### src/rtl/cnn_pkg.sv
// Shared definitions for the CNN job feeder: FSM state encoding and default sizing.
package cnn_pkg;

  localparam int unsigned CNN_W       = 8;
  localparam int unsigned CNN_DEPTH   = 8;
  localparam int unsigned CNN_TIMEOUT = 1023;
  localparam int unsigned CNN_CNT_W   = 16;

  typedef enum logic [2:0] {
    S_IDLE  = 3'd0,
    S_LOAD  = 3'd1,
    S_START = 3'd2,
    S_WAIT  = 3'd3,
    S_DONE  = 3'd4
  } state_t;

endpackage

### src/rtl/sync_fifo.sv
// Single-clock FIFO with a combinational head read and a synchronous clear that beats push/pop.
module sync_fifo
  import cnn_pkg::*;
#(
  parameter int unsigned W3    = 3 * CNN_W,
  parameter int unsigned DEPTH = CNN_DEPTH
) (
  input  logic          clk,
  input  logic          rst,
  input  logic          clr,
  input  logic          push,
  input  logic [W3-1:0] din,
  input  logic          pop,
  output logic [W3-1:0] dout,
  output logic          full,
  output logic          empty
);

  localparam int unsigned AW = $clog2(DEPTH);

  logic [W3-1:0] mem [DEPTH];
  logic [AW-1:0] wptr_q, rptr_q;
  logic [AW:0]   cnt_q;
  logic          do_push, do_pop;

  assign full    = (cnt_q == (AW+1)'(DEPTH));
  assign empty   = (cnt_q == '0);
  assign do_push = push & ~full;
  assign do_pop  = pop & ~empty;
  assign dout    = mem[rptr_q];

  always_ff @(posedge clk) begin
    if (do_push && !clr) begin
      mem[wptr_q] <= din;
    end
  end

  // Pointers wrap naturally because DEPTH is a power of two.
  always_ff @(posedge clk or posedge rst) begin
    if (rst) begin
      wptr_q <= '0;
      rptr_q <= '0;
      cnt_q  <= '0;
    end else if (clr) begin
      wptr_q <= '0;
      rptr_q <= '0;
      cnt_q  <= '0;
    end else begin
      if (do_push) wptr_q <= wptr_q + AW'(1);
      if (do_pop)  rptr_q <= rptr_q + AW'(1);
      cnt_q <= cnt_q + (AW+1)'(do_push) - (AW+1)'(do_pop);
    end
  end

endmodule

### src/rtl/cnn_job_feeder.sv
// Queues host operand triples and launches them one at a time on the CNN engine's
// start/X/Y/Z/done handshake, counting completions and flagging engines that hang.
module cnn_job_feeder
  import cnn_pkg::*;
#(
  parameter int unsigned W       = CNN_W,
  parameter int unsigned DEPTH   = CNN_DEPTH,
  parameter int unsigned TIMEOUT = CNN_TIMEOUT,
  parameter int unsigned CNT_W   = CNN_CNT_W
) (
  input  logic             clk,
  input  logic             rst,
  input  logic             flush,
  input  logic             in_valid,
  output logic             in_ready,
  input  logic [W-1:0]     in_x,
  input  logic [W-1:0]     in_y,
  input  logic [W-1:0]     in_z,
  output logic             eng_start,
  output logic [W-1:0]     eng_x,
  output logic [W-1:0]     eng_y,
  output logic [W-1:0]     eng_z,
  input  logic             eng_done,
  output logic             busy,
  output logic [CNT_W-1:0] jobs_done,
  output logic             timeout_err
);

  localparam int unsigned TW = $clog2(TIMEOUT + 1);

  state_t           state_q, state_d;
  logic [3*W-1:0]   head;
  logic             fifo_full, fifo_empty;
  logic             arm_q;
  logic [TW-1:0]    tcnt_q;
  logic             job_ok, tmo_hit;
  logic [W-1:0]     x_q, y_q, z_q;
  logic [CNT_W-1:0] jobs_q;
  logic             err_q;

  assign in_ready = ~fifo_full;

  sync_fifo #(
    .W3    (3 * W),
    .DEPTH (DEPTH)
  ) u_fifo (
    .clk   (clk),
    .rst   (rst),
    .clr   (flush),
    .push  (in_valid & ~fifo_full),
    .din   ({in_x, in_y, in_z}),
    .pop   (state_q == S_LOAD),
    .dout  (head),
    .full  (fifo_full),
    .empty (fifo_empty)
  );

  // done only counts once it has been seen low after START, so a level held over
  // from the previous job cannot complete this one.
  assign job_ok  = arm_q & eng_done;
  assign tmo_hit = (tcnt_q == TW'(TIMEOUT - 1));

  always_ff @(posedge clk or posedge rst) begin
    if (rst) begin
      state_q <= S_IDLE;
    end else begin
      state_q <= state_d;
    end
  end

  always_comb begin
    state_d = state_q;
    if (flush) begin
      state_d = S_IDLE;
    end else begin
      unique case (state_q)
        S_IDLE:  if (!fifo_empty) state_d = S_LOAD;
        S_LOAD:  state_d = S_START;
        S_START: state_d = S_WAIT;
        S_WAIT: begin
          if (job_ok)       state_d = S_DONE;
          else if (tmo_hit) state_d = S_IDLE;
        end
        S_DONE:  state_d = S_IDLE;
        default: state_d = S_IDLE;
      endcase
    end
  end

  always_comb begin
    eng_start = (state_q == S_START);
    busy      = (state_q != S_IDLE);
  end

  always_ff @(posedge clk or posedge rst) begin
    if (rst) begin
      arm_q  <= 1'b0;
      tcnt_q <= '0;
      x_q    <= '0;
      y_q    <= '0;
      z_q    <= '0;
      jobs_q <= '0;
      err_q  <= 1'b0;
    end else if (flush) begin
      err_q <= 1'b0;
    end else begin
      if (state_q == S_LOAD) begin
        {x_q, y_q, z_q} <= head;
      end
      if (state_q == S_START) begin
        arm_q  <= 1'b0;
        tcnt_q <= '0;
      end
      if (state_q == S_WAIT) begin
        if (!eng_done) arm_q <= 1'b1;
        if (!job_ok) begin
          tcnt_q <= tcnt_q + TW'(1);
          if (tmo_hit) err_q <= 1'b1;
        end
      end
      if (state_q == S_DONE) begin
        jobs_q <= jobs_q + CNT_W'(1);
      end
    end
  end

  assign eng_x       = x_q;
  assign eng_y       = y_q;
  assign eng_z       = z_q;
  assign jobs_done   = jobs_q;
  assign timeout_err = err_q;

endmodule

### config.mk
export PLATFORM = ihp-sg13g2
export DESIGN_NAME = cnn_job_feeder
export DESIGN_NICKNAME = d
export VERILOG_FILES = /design/src/rtl/cnn_pkg.sv /design/src/rtl/sync_fifo.sv /design/src/rtl/cnn_job_feeder.sv
export SDC_FILE = /design/constraint.sdc
export NUM_CORES = 1
export LEC_CHECK = 0
export ABC_AREA = 1
export BUFFER_PORTS_ARGS = -buffer_cell sg13g2_buf_2
export CAP_MARGIN = 20
export CORE_MARGIN = 22
export CORE_UTILIZATION = 63
export DETAILED_ROUTE_END_ITERATION = 10
export MAX_ROUTING_LAYER = Metal4
export PLACE_DENSITY_LB_ADDON = 0.05
export SLEW_MARGIN = 20
export SYNTH_ARGS = -nofsm -noshare
export SYNTH_HDL_FRONTEND = slang
export SYNTH_HIERARCHICAL = 1
export SYNTH_SLANG_ARGS = --single-unit
### constraint.sdc
create_clock -name clk -period 2.1 [get_ports clk]
set_clock_uncertainty 0.15 [all_clocks]
set_input_delay 0.105 -clock clk [delete_from_list [all_inputs] [get_ports clk]]
set_output_delay 0.105 -clock clk [all_outputs]
set_load 0.05 [all_outputs]
==> results, run 1 <==
- The worst min-delay path category is in2reg.
- The initial utilization of the core area, before any placement, comes to between 60% and 70%.
- The initial antenna violation count came to 0.
- In this run the count of I/O pins placed on the die edge is 73.
- The routed design could run at a clock period as short as ~1.8 ns.
- Counting distinct cell types in the post-synthesis netlist gives 32.
- The count of final hold-check violations is 0.
- The number of clock buffers inserted by TritonCTS is 42.
- The portion of the post-synthesis area used by sequential elements is 56.5%.
- The worst setup path is launched from a flop.
- Counting flops and latches in the post-synthesis netlist gives 257.
- The worst setup margin is 0.268 ns.
- The first global-routing pass estimated roughly 67 mm of wire.
- The die is 232 µm tall.
- The routed design uses 18.3 mm of Metal3 wire.
- The clock reaches the later pin of the worst-skew pair after 0.31 ns.
- By startpoint and endpoint, the worst setup path is classified as reg2reg.
- Entering global routing, the biggest net connects 9 pins.
- For the worst setup path, the data arrival time is 1.84 ns.
- The clock sink total is 257.
- The setup TNS after final layout is 0 ns.
- The peak supply drop is 11.3 mV.
- The highest layer touched by signal routing is Metal4.
- After detailed routing, the average wire length per cell comes to between 20 and 25 µm.
- The pre-CTS setup slack is 0.354 ns.
- Dividing the detail-routed via count by the number of cells gives 5.82.
- After floorplanning, the core was divided into 49 placement rows.
- The headroom to the max-slew limit is 86.0%.
- The number of inserted filler cells in the final layout is about 1500.
- Across the run, the number of max-cap violations was 0.
- In the routed design, unresolved DRC markers number 0.
- The number of global-route vias before repair is approximately 10000.
- For this design the static power due to leakage is about 700 nW.
- The overall via count from detail_route is 9922.
- The final HPWL from detailed placement is 31.2 mm.
- The maximum fanout along the worst path is 8.
- Setup violations remaining at the end of the flow were counted as 0.
- The mean cell area of the mapped netlist is 16.8 µm².
- 0 antenna diodes ended up in the layout.
- In the detailed route, the total length drawn on Metal4 is 1.31 mm.
- The flow ran to the end, and the final reports show no timing, DRC or antenna violations.
- Timing would allow up to around 550 MHz.
- The ratio of total power to cell area is 614 nW/µm².
- The number of max-fanout violations in the final report is 0.
- For this run, the number of Yosys warnings is 4.
- STA classifies the critical path endpoint as a flop.
- Setup repair after global routing left no endpoint under its margin.
- At the pin with the least slew margin, the transition time is 0.350 ns.
- The floorplan die area is 53800 µm².
- After clock tree synthesis, the setup repair step added 0 buffers.
- The ratio of cells with drive above 1 in the final layout is 9.85%.
- The first routing iteration left 572 violations.
- Global routing used 14.5% of the available tracks.
- The clock passes through at most 3 buffers.
- Counting every instance in the synthesized netlist gives 1322.
- After floorplanning, the core was sized to cover 34800 µm².
- The data required time of the critical path is around 2.1 ns.
- For this run, the post-layout net count is around 1700.
- The Metal2 routed wirelength after detailed routing is between 20 and 25 mm.
- The cell area after synthesis is about 22000 µm².
- The sum of overflow across all layers after global routing is 0.
- In this run the clock root is driven by a buf_8.
- The count of pins over their slew limit is 0.
- The CTS tree is done.
- The floorplan die width is 232 µm.
- The flow inserted 0 tap cells.
- The remaining antenna violation count is 0.
- The total instance count after detailed placement is roughly 1600.
- The first TritonRoute pass finished after 5 iterations.
- The period utilization is 87.3%.
- The H-tree was split into 3 levels.
- During placement, the flow inserted port buffers numbering 72.
- The congestion estimate from routability-driven global placement came to 0.650.
- Once layout is complete, the cells apart from fillers number 1705.
- From synthesis to final layout, the design area changed by 19.7%.
- The post-route total power is 16.4 mW.
- The final wirelength is 42.4 mm.
- After clock tree synthesis, the clock-pin slew on the worst setup and hold paths is 0.02 ns.
[synth_stat cells, drive strengths merged]
cell    instances  area [µm²]
a21oi          72         653
a221oi          1        14.5
a22oi           8        86.8
and2            2        18.1
buf            85        1120
dfrbpq        257       12600
inv            98         541
mux2           27         490
nand2         242        1800
nand2b         84         767
nand3          57         517
nand3b         14         178
nand4           6        65.3
nor2           42         334
nor2b          36         334
nor3           14         171
nor4            2        43.5
o21ai         263        2390
tiehi           1        7.26
xnor2           4        58.1
xor2            7         102
[report_power, final]
part,internal [mW],switching (mW)
Combinational,1.16,1.79
Clock,3.14,1.50
Sequential,8.31,0.467
[cell usage in the layout (no fill, tap or decap), drive strengths merged, types with 8 or more instances in the layout]
| cell type | n |
|---|---|
| nand3 | 57 |
| nor2b | 36 |
| a21oi | 72 |
| mux2 | 27 |
| inv | 99 |
| tiehi | 192 |
| buf | 251 |
| nand2b | 84 |
| dfrbpq | 257 |
| o21ai | 263 |
| nor2 | 42 |
| nor3 | 14 |
| nand2 | 242 |
| nand3b | 14 |
| a22oi | 8 |
| dlygate4sd3 | 25 |
[layout make-up]
type,instances,area (µm²),area share [%]
Multi-Input combinational cell,881,8010,30.1
Timing Repair Buffer,226,2050,7.68
Sequential cell,257,12600,47.2
Clock buffer,50,2070,7.77
Inverter,98,541,2.03
Tie cell,192,1390,5.23
Clock inverter,1,5.44,0.0204
[repair_timing]
item	in CTS	in global routing
hold buffers	25	0
gates resized for setup	0	0
endpoints found under the hold margin	164	0
[per-layer routing]
metal   vias up  GRT usage (%)
Metal2     4533           26.9
Metal1     5146              -
Metal3      243           15.9
Metal4        0          0.227
Metal5        -              -
[flip-flops by register name, indices dropped and copies added, names as in the netlist]
name and flops:
jobs_done 16, timeout_err 1, u_fifo/rptr_q 3, state_q 3, arm_q 1, u_fifo/mem 192, u_fifo/wptr_q 3, eng_y 8
eng_z 8, tcnt_q 10, u_fifo/cnt_q 4, eng_x 8
[cells by family (layout without fill, tap and decap cells)]
group	after synthesis	in the layout	share of synthesized area (%)
buf+inv	183	375	7.45
simple gates	499	499	19.0
xor+xnor	11	11	0.717
other cells	1	192	0.0326
compound gates	344	344	14.1
mux	27	27	2.20
flops	257	257	56.5
[path summary, 6_finish.rpt]
| path | startpoint | end | slack (ns) | cells past startpoint |
|---|---|---|---|---|
| worst max-delay path | u_fifo/cnt_q[1] | u_fifo/mem[6][22] | 0.27 | 10 |
| worst min-delay path | in_z[5] | u_fifo/mem[2][5] | 0.02 | 3 |
| worst max register to register | u_fifo/cnt_q[1] | u_fifo/mem[6][22] | 0.27 | 10 |
| worst min register to register | u_fifo/mem[2][8] | u_fifo/mem[2][8] | 0.14 | 2 |
| max in group asynchronous | rst | jobs_done[3] | 0.87 | 5 |
| min in group asynchronous | rst | u_fifo/cnt_q[3] | 0.28 | 3 |
[per-stage QoR]
stage                     util, %  hold slack [ns]  instance area (µm²)
final                        76.7           0.0231                26700
after global routing         76.7           0.0142                26700
after CTS                    76.7          0.00220                26700
after detailed placement     69.6            0.121                24200
after global placement       69.6            0.108                24200
after floorplan                 -          0.00772                23700
[critical path, cell delays in order (launching register included)]
cell	delay (ns)
dfrbpq_1	0.22
nor2_2	0.08
nand2_2	0.05
inv_1	0.04
nor2b_1	0.08
nand2_2	0.14
inv_1	0.11
nand4_1	0.24
buf_1	0.22
buf_1	0.20
o21ai_1	0.15
(Power assumes the default switching activity.)
==> inputs of run 2 (changes only) <==
CORE_UTILIZATION = 65   (was 63)
==> run 2 against run 1 <==
Effect of this change: final cell count grew 0.35%; global-route usage grew 0.38 points; non-clock buffer count grew 6; clock power is essentially flat; setup slack gained 0.0064 ns; power shrank 0.18%; wire length shrank 0.25%.
==> results, run 2 (synthesis results as in run 1) <==
- The number of top-level pins is 73 (unchanged).
- The DRC marker count from the first detailed-route iteration is 541 (-5.4%).
- The setup TNS after final layout is 0 ns (unchanged).
- The flow ran to the end, and the final reports show no timing, DRC or antenna violations.
- The via density per instance came to 5.80 (-0.28%).
- The global-route wire length before repair came to 66.5 mm (-1.1%).
- The commonest non-fill, non-tap cell in the layout is o21ai_1.
- The clock sink total is 257 (unchanged).
- The DRC violations left is 0 (unchanged).
- The setup path with the least slack is of type reg2reg.
- The maximum cell stage delay along the critical path is 0.24 ns (about the same).
- The final critical-path required period is 1.83 ns (-0.00642 ns).
- The clock slew seen by the registers of the worst setup and hold paths came to 0.03 ns (about the same).
- Traced cell by cell, the critical path runs through nor2_2 > nand2_2 > inv_1 > nor2b_1 > nand2_2 > inv_1 > nand4_1 > buf_1 > buf_4 > buf_1 > o21ai_1.
- The number of inserted filler cells in the final layout came to 1374 (-6.7%).
- The weighted congestion reported at the end of routability-driven placement is 0.618 (-4.8%).
- The final standard cell utilization of the core is 79.7% (+3.0 points).
- The final setup violation count was 0 (unchanged).
- The standard cell with the maximum stage delay on the critical path is dfrbpq_1.
- The clock network latency to the later pin of the worst-skew pair came to 0.30 ns (about the same).
- The area of the placeable core is 33500 µm² (-3.5%).
- The headroom to the max-slew limit came to 84.2% (-1.8 points).
- The transition at the pin with the smallest max-transition slack is 0.396 ns (+0.0457 ns).
- The global routing usage summed across all routing layers is 14.8% (+0.38 points).
- The overall via count from detail_route is 9929 (+0.071%).
- The worst min-delay path category is in2reg.
- The period utilization came to 87.0% (-0.31 points).
- The static leakage is 606 nW (-12%).
- Relative to the synthesized area, the layout overhead comes to 19.9%.
- The number of H-tree levels came to 3 (unchanged).
- The sum of overflow across all layers after global routing is 0 (unchanged).
- The clock root buffer master is buf_8.
- The count of pins over their slew limit is 0 (unchanged).
- The initial antenna violation count is 0 (unchanged).
- The number of max-fanout violations in the final report is 0 (unchanged).
- The data required time of the critical path is 2.12 ns (about the same).
- The initial cell density of the core is 66.4% (+2.4 points).
- The ratio of total power to cell area was 612 nW/µm² (-0.35%).
- The number of rows in the core area is 48 (-2.0%).
- The pin count of the biggest net entering global routing came to 9 (unchanged).
- The count of buffering cells on the critical path with inverters included is 5 (+1).
- The number of cells upsized or downsized after cts is 0 (unchanged).
- The number of nets in the layout came to 1733 (+0.35%).
- The buffer count from post-CTS setup fixing is 0 (unchanged).
- TritonCTS built the clock tree.
- The number of well-tap cells placed is 0 (unchanged).
- The deepest clock path buffer count was 3 (unchanged).
- The count of final hold-check violations is 0 (unchanged).
- The peak supply drop is 15.4 mV (+36%).
- The routed length per placed instance is 24.7 µm (-0.60%).
- The maximum fanout along the worst path came to 8 (unchanged).
- The remaining antenna violation count is 0 (unchanged).
- The number of clock buffers inserted by TritonCTS was 42 (unchanged).
- Setup repair after global routing left no endpoint under its margin.
- The die height was 229 µm (-1.3%).
- The final HPWL from detailed placement is 31.1 mm (-0.11%).
- The floorplan die width is 229 µm (-1.3%).
- The floorplan die area is 52500 µm² (-2.5%).
- The number of global-route vias before repair is 10100 (+1.6%).
- The data arrival time of the worst path is 1.84 ns (about the same).
- The antenna cell count is 0 (unchanged).
- The number of buffers added on ports is 72 (unchanged).
- STA classifies the critical path startpoint as a flop.
- Leaving out fill and tap cells, the most frequent cells in the layout are 263 x o21ai_1, 257 x dfrbpq_1, 231 x nand2_1.
- Broken down by cell family, the worst path's largest delay share belongs to buffers and inverters.
- u_fifo/mem holds more flip-flops than any other register.
- The number of flip-flops under the largest register name was 192 (unchanged).
- The final wirelength is 42.3 mm (-0.25%).
- The count of maximum capacitance violations is 0 (unchanged).
- The multi-input combinational cell area is 8010 µm² (unchanged).
- The first-pass iteration count of the detailed router came to 5 (unchanged).
- The area used by sequential logic in the layout is 12600 µm² (unchanged).
- The maximum clock frequency is 548 MHz (+0.35%).
- The capturing element type of the critical path is a flop.
- The ratio of cells with drive above 1 in the final layout came to 9.99% (+0.14 points).
## run 2: cell count changes in the layout (fill, tap and decap cells not counted), sizes merged
cell / delta
dlygate4sd3: -1
buf: +7
## run 2: path summary, 6_finish.rpt
kind | startpoint | end | slack [ns] | cells past startpoint
worst max-delay path | u_fifo/cnt_q[2] | u_fifo/mem[4][11] | 0.27 | 11
worst min-delay path | in_x[0] | u_fifo/mem[6][16] | 0.005 | 3
worst max register to register | u_fifo/cnt_q[2] | u_fifo/mem[4][11] | 0.27 | 11
worst min register to register | u_fifo/mem[6][7] | u_fifo/mem[6][7] | 0.14 | 2
max in group asynchronous | rst | eng_x[0] | 0.89 | 5
min in group asynchronous | rst | u_fifo/cnt_q[2] | 0.28 | 3
## run 2: layout make-up
| class | count | area share (%) |
|---|---|---|
| Sequential cell | 257 | 47.1 |
| Multi-Input combinational cell | 881 | 30.0 |
| Timing Repair Buffer | 232 | 7.84 |
| Clock buffer | 50 | 7.76 |
| Tie cell | 192 | 5.22 |
| Inverter | 98 | 2.02 |
| Clock inverter | 1 | 0.0204 |
## run 2: where the power goes
| part | switching, mW | total, mW | internal [mW] |
|---|---|---|---|
| Sequential | 0.455 | 8.77 | 8.31 |
| Clock | 1.47 | 4.61 | 3.14 |
| Combinational | 1.81 | 2.96 | 1.15 |
## run 2: what timing repair did
action / in CTS / in global routing
endpoints found under the hold margin: 139 / 0
setup endpoints to repair: 0 / 0
hold buffers: 24 / 0
## run 2: worst register-to-register path, stage by stage (launching register included)
cell,delay [ns]
dfrbpq_1,0.24
nor2_2,0.07
nand2_2,0.04
inv_1,0.04
nor2b_1,0.08
nand2_2,0.14
inv_1,0.11
nand4_1,0.22
buf_1,0.20
buf_4,0.13
buf_1,0.16
o21ai_1,0.12
## run 2: metrics by stage
| step | total power [mW] | worst slack (ns) | area [µm²] | cells | hold slack (ns) |
|---|---|---|---|---|---|
| final | 16.3 | 0.274 | 26700 | 1711 | 0.00486 |
| after global routing | 16.9 | 0.101 | 26700 | 1711 | 0.0114 |
| after CTS | 16.3 | 0.299 | 26700 | 1711 | 0.00458 |
| after detailed placement | 11.7 | 0.324 | 24200 | 1636 | 0.108 |
| after global placement | 11.6 | 0.351 | 24200 | 1635 | 0.107 |
| after floorplan | 10.8 | 0.674 | 23700 | 1513 | 0.00772 |
## run 2: layer usage
layer   wire length, µm  share of wire, %  up-vias  track usage [%]
Metal5                0                 0        -                -
Metal4             1610               3.8        0            0.518
Metal3            18300                43      247             16.6
Metal2            22300                53     4532             26.9
Metal1                -                 -     5150                -
==> inputs of run 3 (changes only) <==
BUFFER_PORTS_ARGS = -buffer_cell sg13g2_buf_4   (was -buffer_cell sg13g2_buf_2)
==> run 3 against run 2 <==
Effect of this change: sequential share of layout area down 0.62 points; wire length up 3.3%; worst hold slack better by 0.025 ns; power up 1.0%; final cell count down 0.41%; setup slack worse by 0.0021 ns; largest cell class unchanged; cell area up 1.3%; critical endpoint is now u_fifo/mem[1][8]; combinational power up 4%; non-clock buffer count down 7.
==> results, run 3 (synthesis results as in run 1) <==
- The number of buffers added on ports is 72 (unchanged).
- The signal on the critical path passes through nor2_2 > nand2_2 > inv_1 > nor2b_1 > nand2_2 > nor3_2 > nand3_1 > buf_4 > buf_1 > o21ai_1.
- The area of the placeable core was 33500 µm² (unchanged).
- From synthesis to final layout, the design area changed by 21.5%.
- The setup path with the least slack is of type reg2reg.
- The data required time of the critical path was 2.11 ns (about the same).
- The routed length per placed instance is 25.6 µm (+3.7%).
- The capturing element type of the critical path is a flop.
- The global routing usage summed across all routing layers came to 15.5% (+0.61 points).
- The final critical-path required period is 1.83 ns (+0.00212 ns).
- The commonest non-fill, non-tap cell in the layout is o21ai_1.
- The number of inserted filler cells in the final layout was 1312 (-4.5%).
- The count of maximum capacitance violations is 0 (unchanged).
- The DRC marker count from the first detailed-route iteration is 548 (+1.3%).
- The register-to-register setup slack is 0.27 ns (about the same).
- The number of flip-flops under the largest register name is 192 (unchanged).
- The relative contribution of the clock network to total power was 28.0% (-0.2 points).
- The global-route wire length before repair came to 68.6 mm (+3.2%).
- The deepest clock path buffer count is 3 (unchanged).
- The transition at the pin with the smallest max-transition slack was 0.332 ns (-0.0636 ns).
- The number of top-level pins was 73 (unchanged).
- The detailed-routed wire length on Metal4 is 1.46 mm (-9.3%).
- The reported net switching power is 3.80 mW (+1.9%).
- The initial cell density of the core is 66.4% (unchanged).
- The setup TNS after final layout is 0 ns (unchanged).
- The most numerous cell type found on the critical path is nand2_2.
- The CTS tree is done.
- The initial antenna violation count came to 0 (unchanged).
- The pin count of the biggest net entering global routing was 9 (unchanged).
- The worst min-delay path category is in2reg.
- The period utilization is 87.1% (+0.10 points).
- The clock sink total is 257 (unchanged).
- The final HPWL from detailed placement came to 31.6 mm (+1.6%).
- CTS placed an instance of buf_8 at the clock tree root.
- The switching fraction of total power was 23.0% (+0.20 points).
- The number of well-tap cells placed was 0 (unchanged).
- The count of pins over their slew limit came to 0 (unchanged).
- The overall via count from detail_route is 9979 (+0.50%).
- The number of H-tree levels is 3 (unchanged).
- The peak supply drop is 12.3 mV (-20%).
- The maximum cell stage delay along the critical path was 0.31 ns (+0.07 ns).
- The data arrival time of the worst path is 1.83 ns (about the same).
- The DRC violations left came to 0 (unchanged).
- The top routing layer in use is Metal4.
- The final setup violation count came to 0 (unchanged).
- The post-route total power is 16.5 mW (+1.0%).
- The maximum fanout along the worst path is 7 (-1).
- The static leakage is 602 nW (-0.52%).
- The number of global-route vias before repair is 10100 (-0.36%).
- The slowest stage of the critical path is the nand3_1 cell.
- The count of final hold-check violations is 0 (unchanged).
- The flow ran to the end, and the final reports show no timing, DRC or antenna violations.
- The via density per instance is 5.86 (+0.92%).
- The number of clock buffers inserted by TritonCTS is 42 (unchanged).
- The floorplan die width was 229 µm (unchanged).
- The cell-internal power came to 12.7 mW (+0.75%).
- Leaving out fill and tap cells, the most frequent cells in the layout are 263 x o21ai_1, 257 x dfrbpq_1, 231 x nand2_1.
- The ratio of cells with drive above 1 in the final layout came to 10.0% (+0.041 points).
- The number of nets in the layout is 1726 (-0.40%).
- Setup repair after global routing left no endpoint under its margin.
- The Metal3 routed wirelength is 17.8 mm (-2.7%).
- The remaining antenna violation count is 0 (unchanged).
- The sum of overflow across all layers after global routing is 0 (unchanged).
- The ratio of total power to cell area is 610 nW/µm² (-0.32%).
- The clock network latency to the later pin of the worst-skew pair is 0.30 ns (about the same).
- The die height is 229 µm (unchanged).
- The share of power burned in combinational logic is 18.7% (+0.6 points).
- The final wirelength is 43.7 mm (+3.3%).
- The depth of the worst register-to-register path is 10 (-1).
- The clock slew seen by the registers of the worst setup and hold paths is 0.03 ns (about the same).
- The maximum clock frequency was 547 MHz (-0.12%).
- The critical path starts at u_fifo/cnt_q[2].
- In this run the critical register-to-register path is launched from u_fifo/cnt_q[2].
- The floorplan die area was 52500 µm² (unchanged).
- The number of rows in the core area is 48 (unchanged).
- Ranked by flip-flop count, first place goes to u_fifo/mem.
- The antenna cell count was 0 (unchanged).
- The sequential share of power is 53.2% (-0.5 points).
- The first-pass iteration count of the detailed router is 7 (+2).
- The Metal2 routed wirelength after detailed routing is 24.4 mm (+9.2%).
- The weighted congestion reported at the end of routability-driven placement is 0.605 (-2.1%).
- The worst setup path is launched from a flop.
- The worst register-to-register path ends at u_fifo/mem[1][8].
- In this run the worst setup path terminates at u_fifo/mem[1][8].
- The number of max-fanout violations in the final report is 0 (unchanged).
- The headroom to the max-slew limit is 86.8% (+2.5 points).
[run 3: cell types whose count changed in the layout (fill, tap and decap cells not counted)]
cell	before	now
dlygate4sd3_1	24	26
buf_8	10	9
buf_4	3	77
buf_2	85	12
buf_1	119	110
[run 3: power by group through the flow]
stage	Combinational, mW	Clock, mW	Sequential [mW]
3_3_place_gp	2.89	0	8.79
5_1_grt	3.39	4.80	8.87
4_1_cts	3.07	4.64	8.78
3_5_place_dp	2.98	0	8.82
2_1_floorplan	1.88	0	8.96
6_report	3.09	4.63	8.79
[run 3: final cells by class]
class	instances	area [µm²]	area share (%)
sequential	257	12600	46.5
timing repair buffer	225	2450	9.05
inverter	98	541	2.00
multi-input combinational	881	8010	29.6
tie	192	1390	5.15
clock buffer	50	2070	7.66
clock inverter	1	5.44	0.0201
[run 3: worst min-delay path by stage]
stage	from	end	slack, ns	depth (start not counted)
3_5_place_dp	eng_done	arm_q	0.12	2
5_1_grt	in_y[0]	u_fifo/mem[5][8]	0.02	3
4_1_cts	in_y[0]	u_fifo/mem[0][8]	0.001	3
6_report	in_y[0]	u_fifo/mem[5][8]	0.03	3
2_1_floorplan	flush	timeout_err	0.008	1
3_3_place_gp	eng_done	arm_q	0.11	2
[run 3: repair_timing]
action / in CTS / in global routing
endpoints found under the hold margin: 176 / 0
hold buffers: 26 / 0
resized for setup: 0 / 0
setup buffers: 0 / 0
[run 3: per-layer routing]
| metal | GRT usage [%] | vias up |
|---|---|---|
| Metal2 | 30.1 | 4593 |
| Metal4 | 0.0594 | 0 |
| Metal5 | - | - |
| Metal3 | 16.0 | 254 |
| Metal1 | - | 5132 |
[run 3: critical path: cells and delay by family, from the launching register on]
family	cells	cell delay, ns
AND/OR/NAND/NOR	6	0.80
buffers and inverters	3	0.35
flip-flops	1	0.24
AO/OA/AOI/OAI	1	0.13
[run 3: stage by stage]
step	area [µm²]	cells	hold slack, ns	utilization [%]	setup slack, ns
6_report	27100	1704	0.0300	80.7	0.272
5_1_grt	27100	1704	0.0185	80.7	0.154
4_1_cts	27100	1704	0.00121	80.7	0.314
3_5_place_dp	24600	1627	0.122	73.3	0.353
3_3_place_gp	24600	1627	0.115	73.3	0.392
2_1_floorplan	23700	1513	0.00772	-	0.674
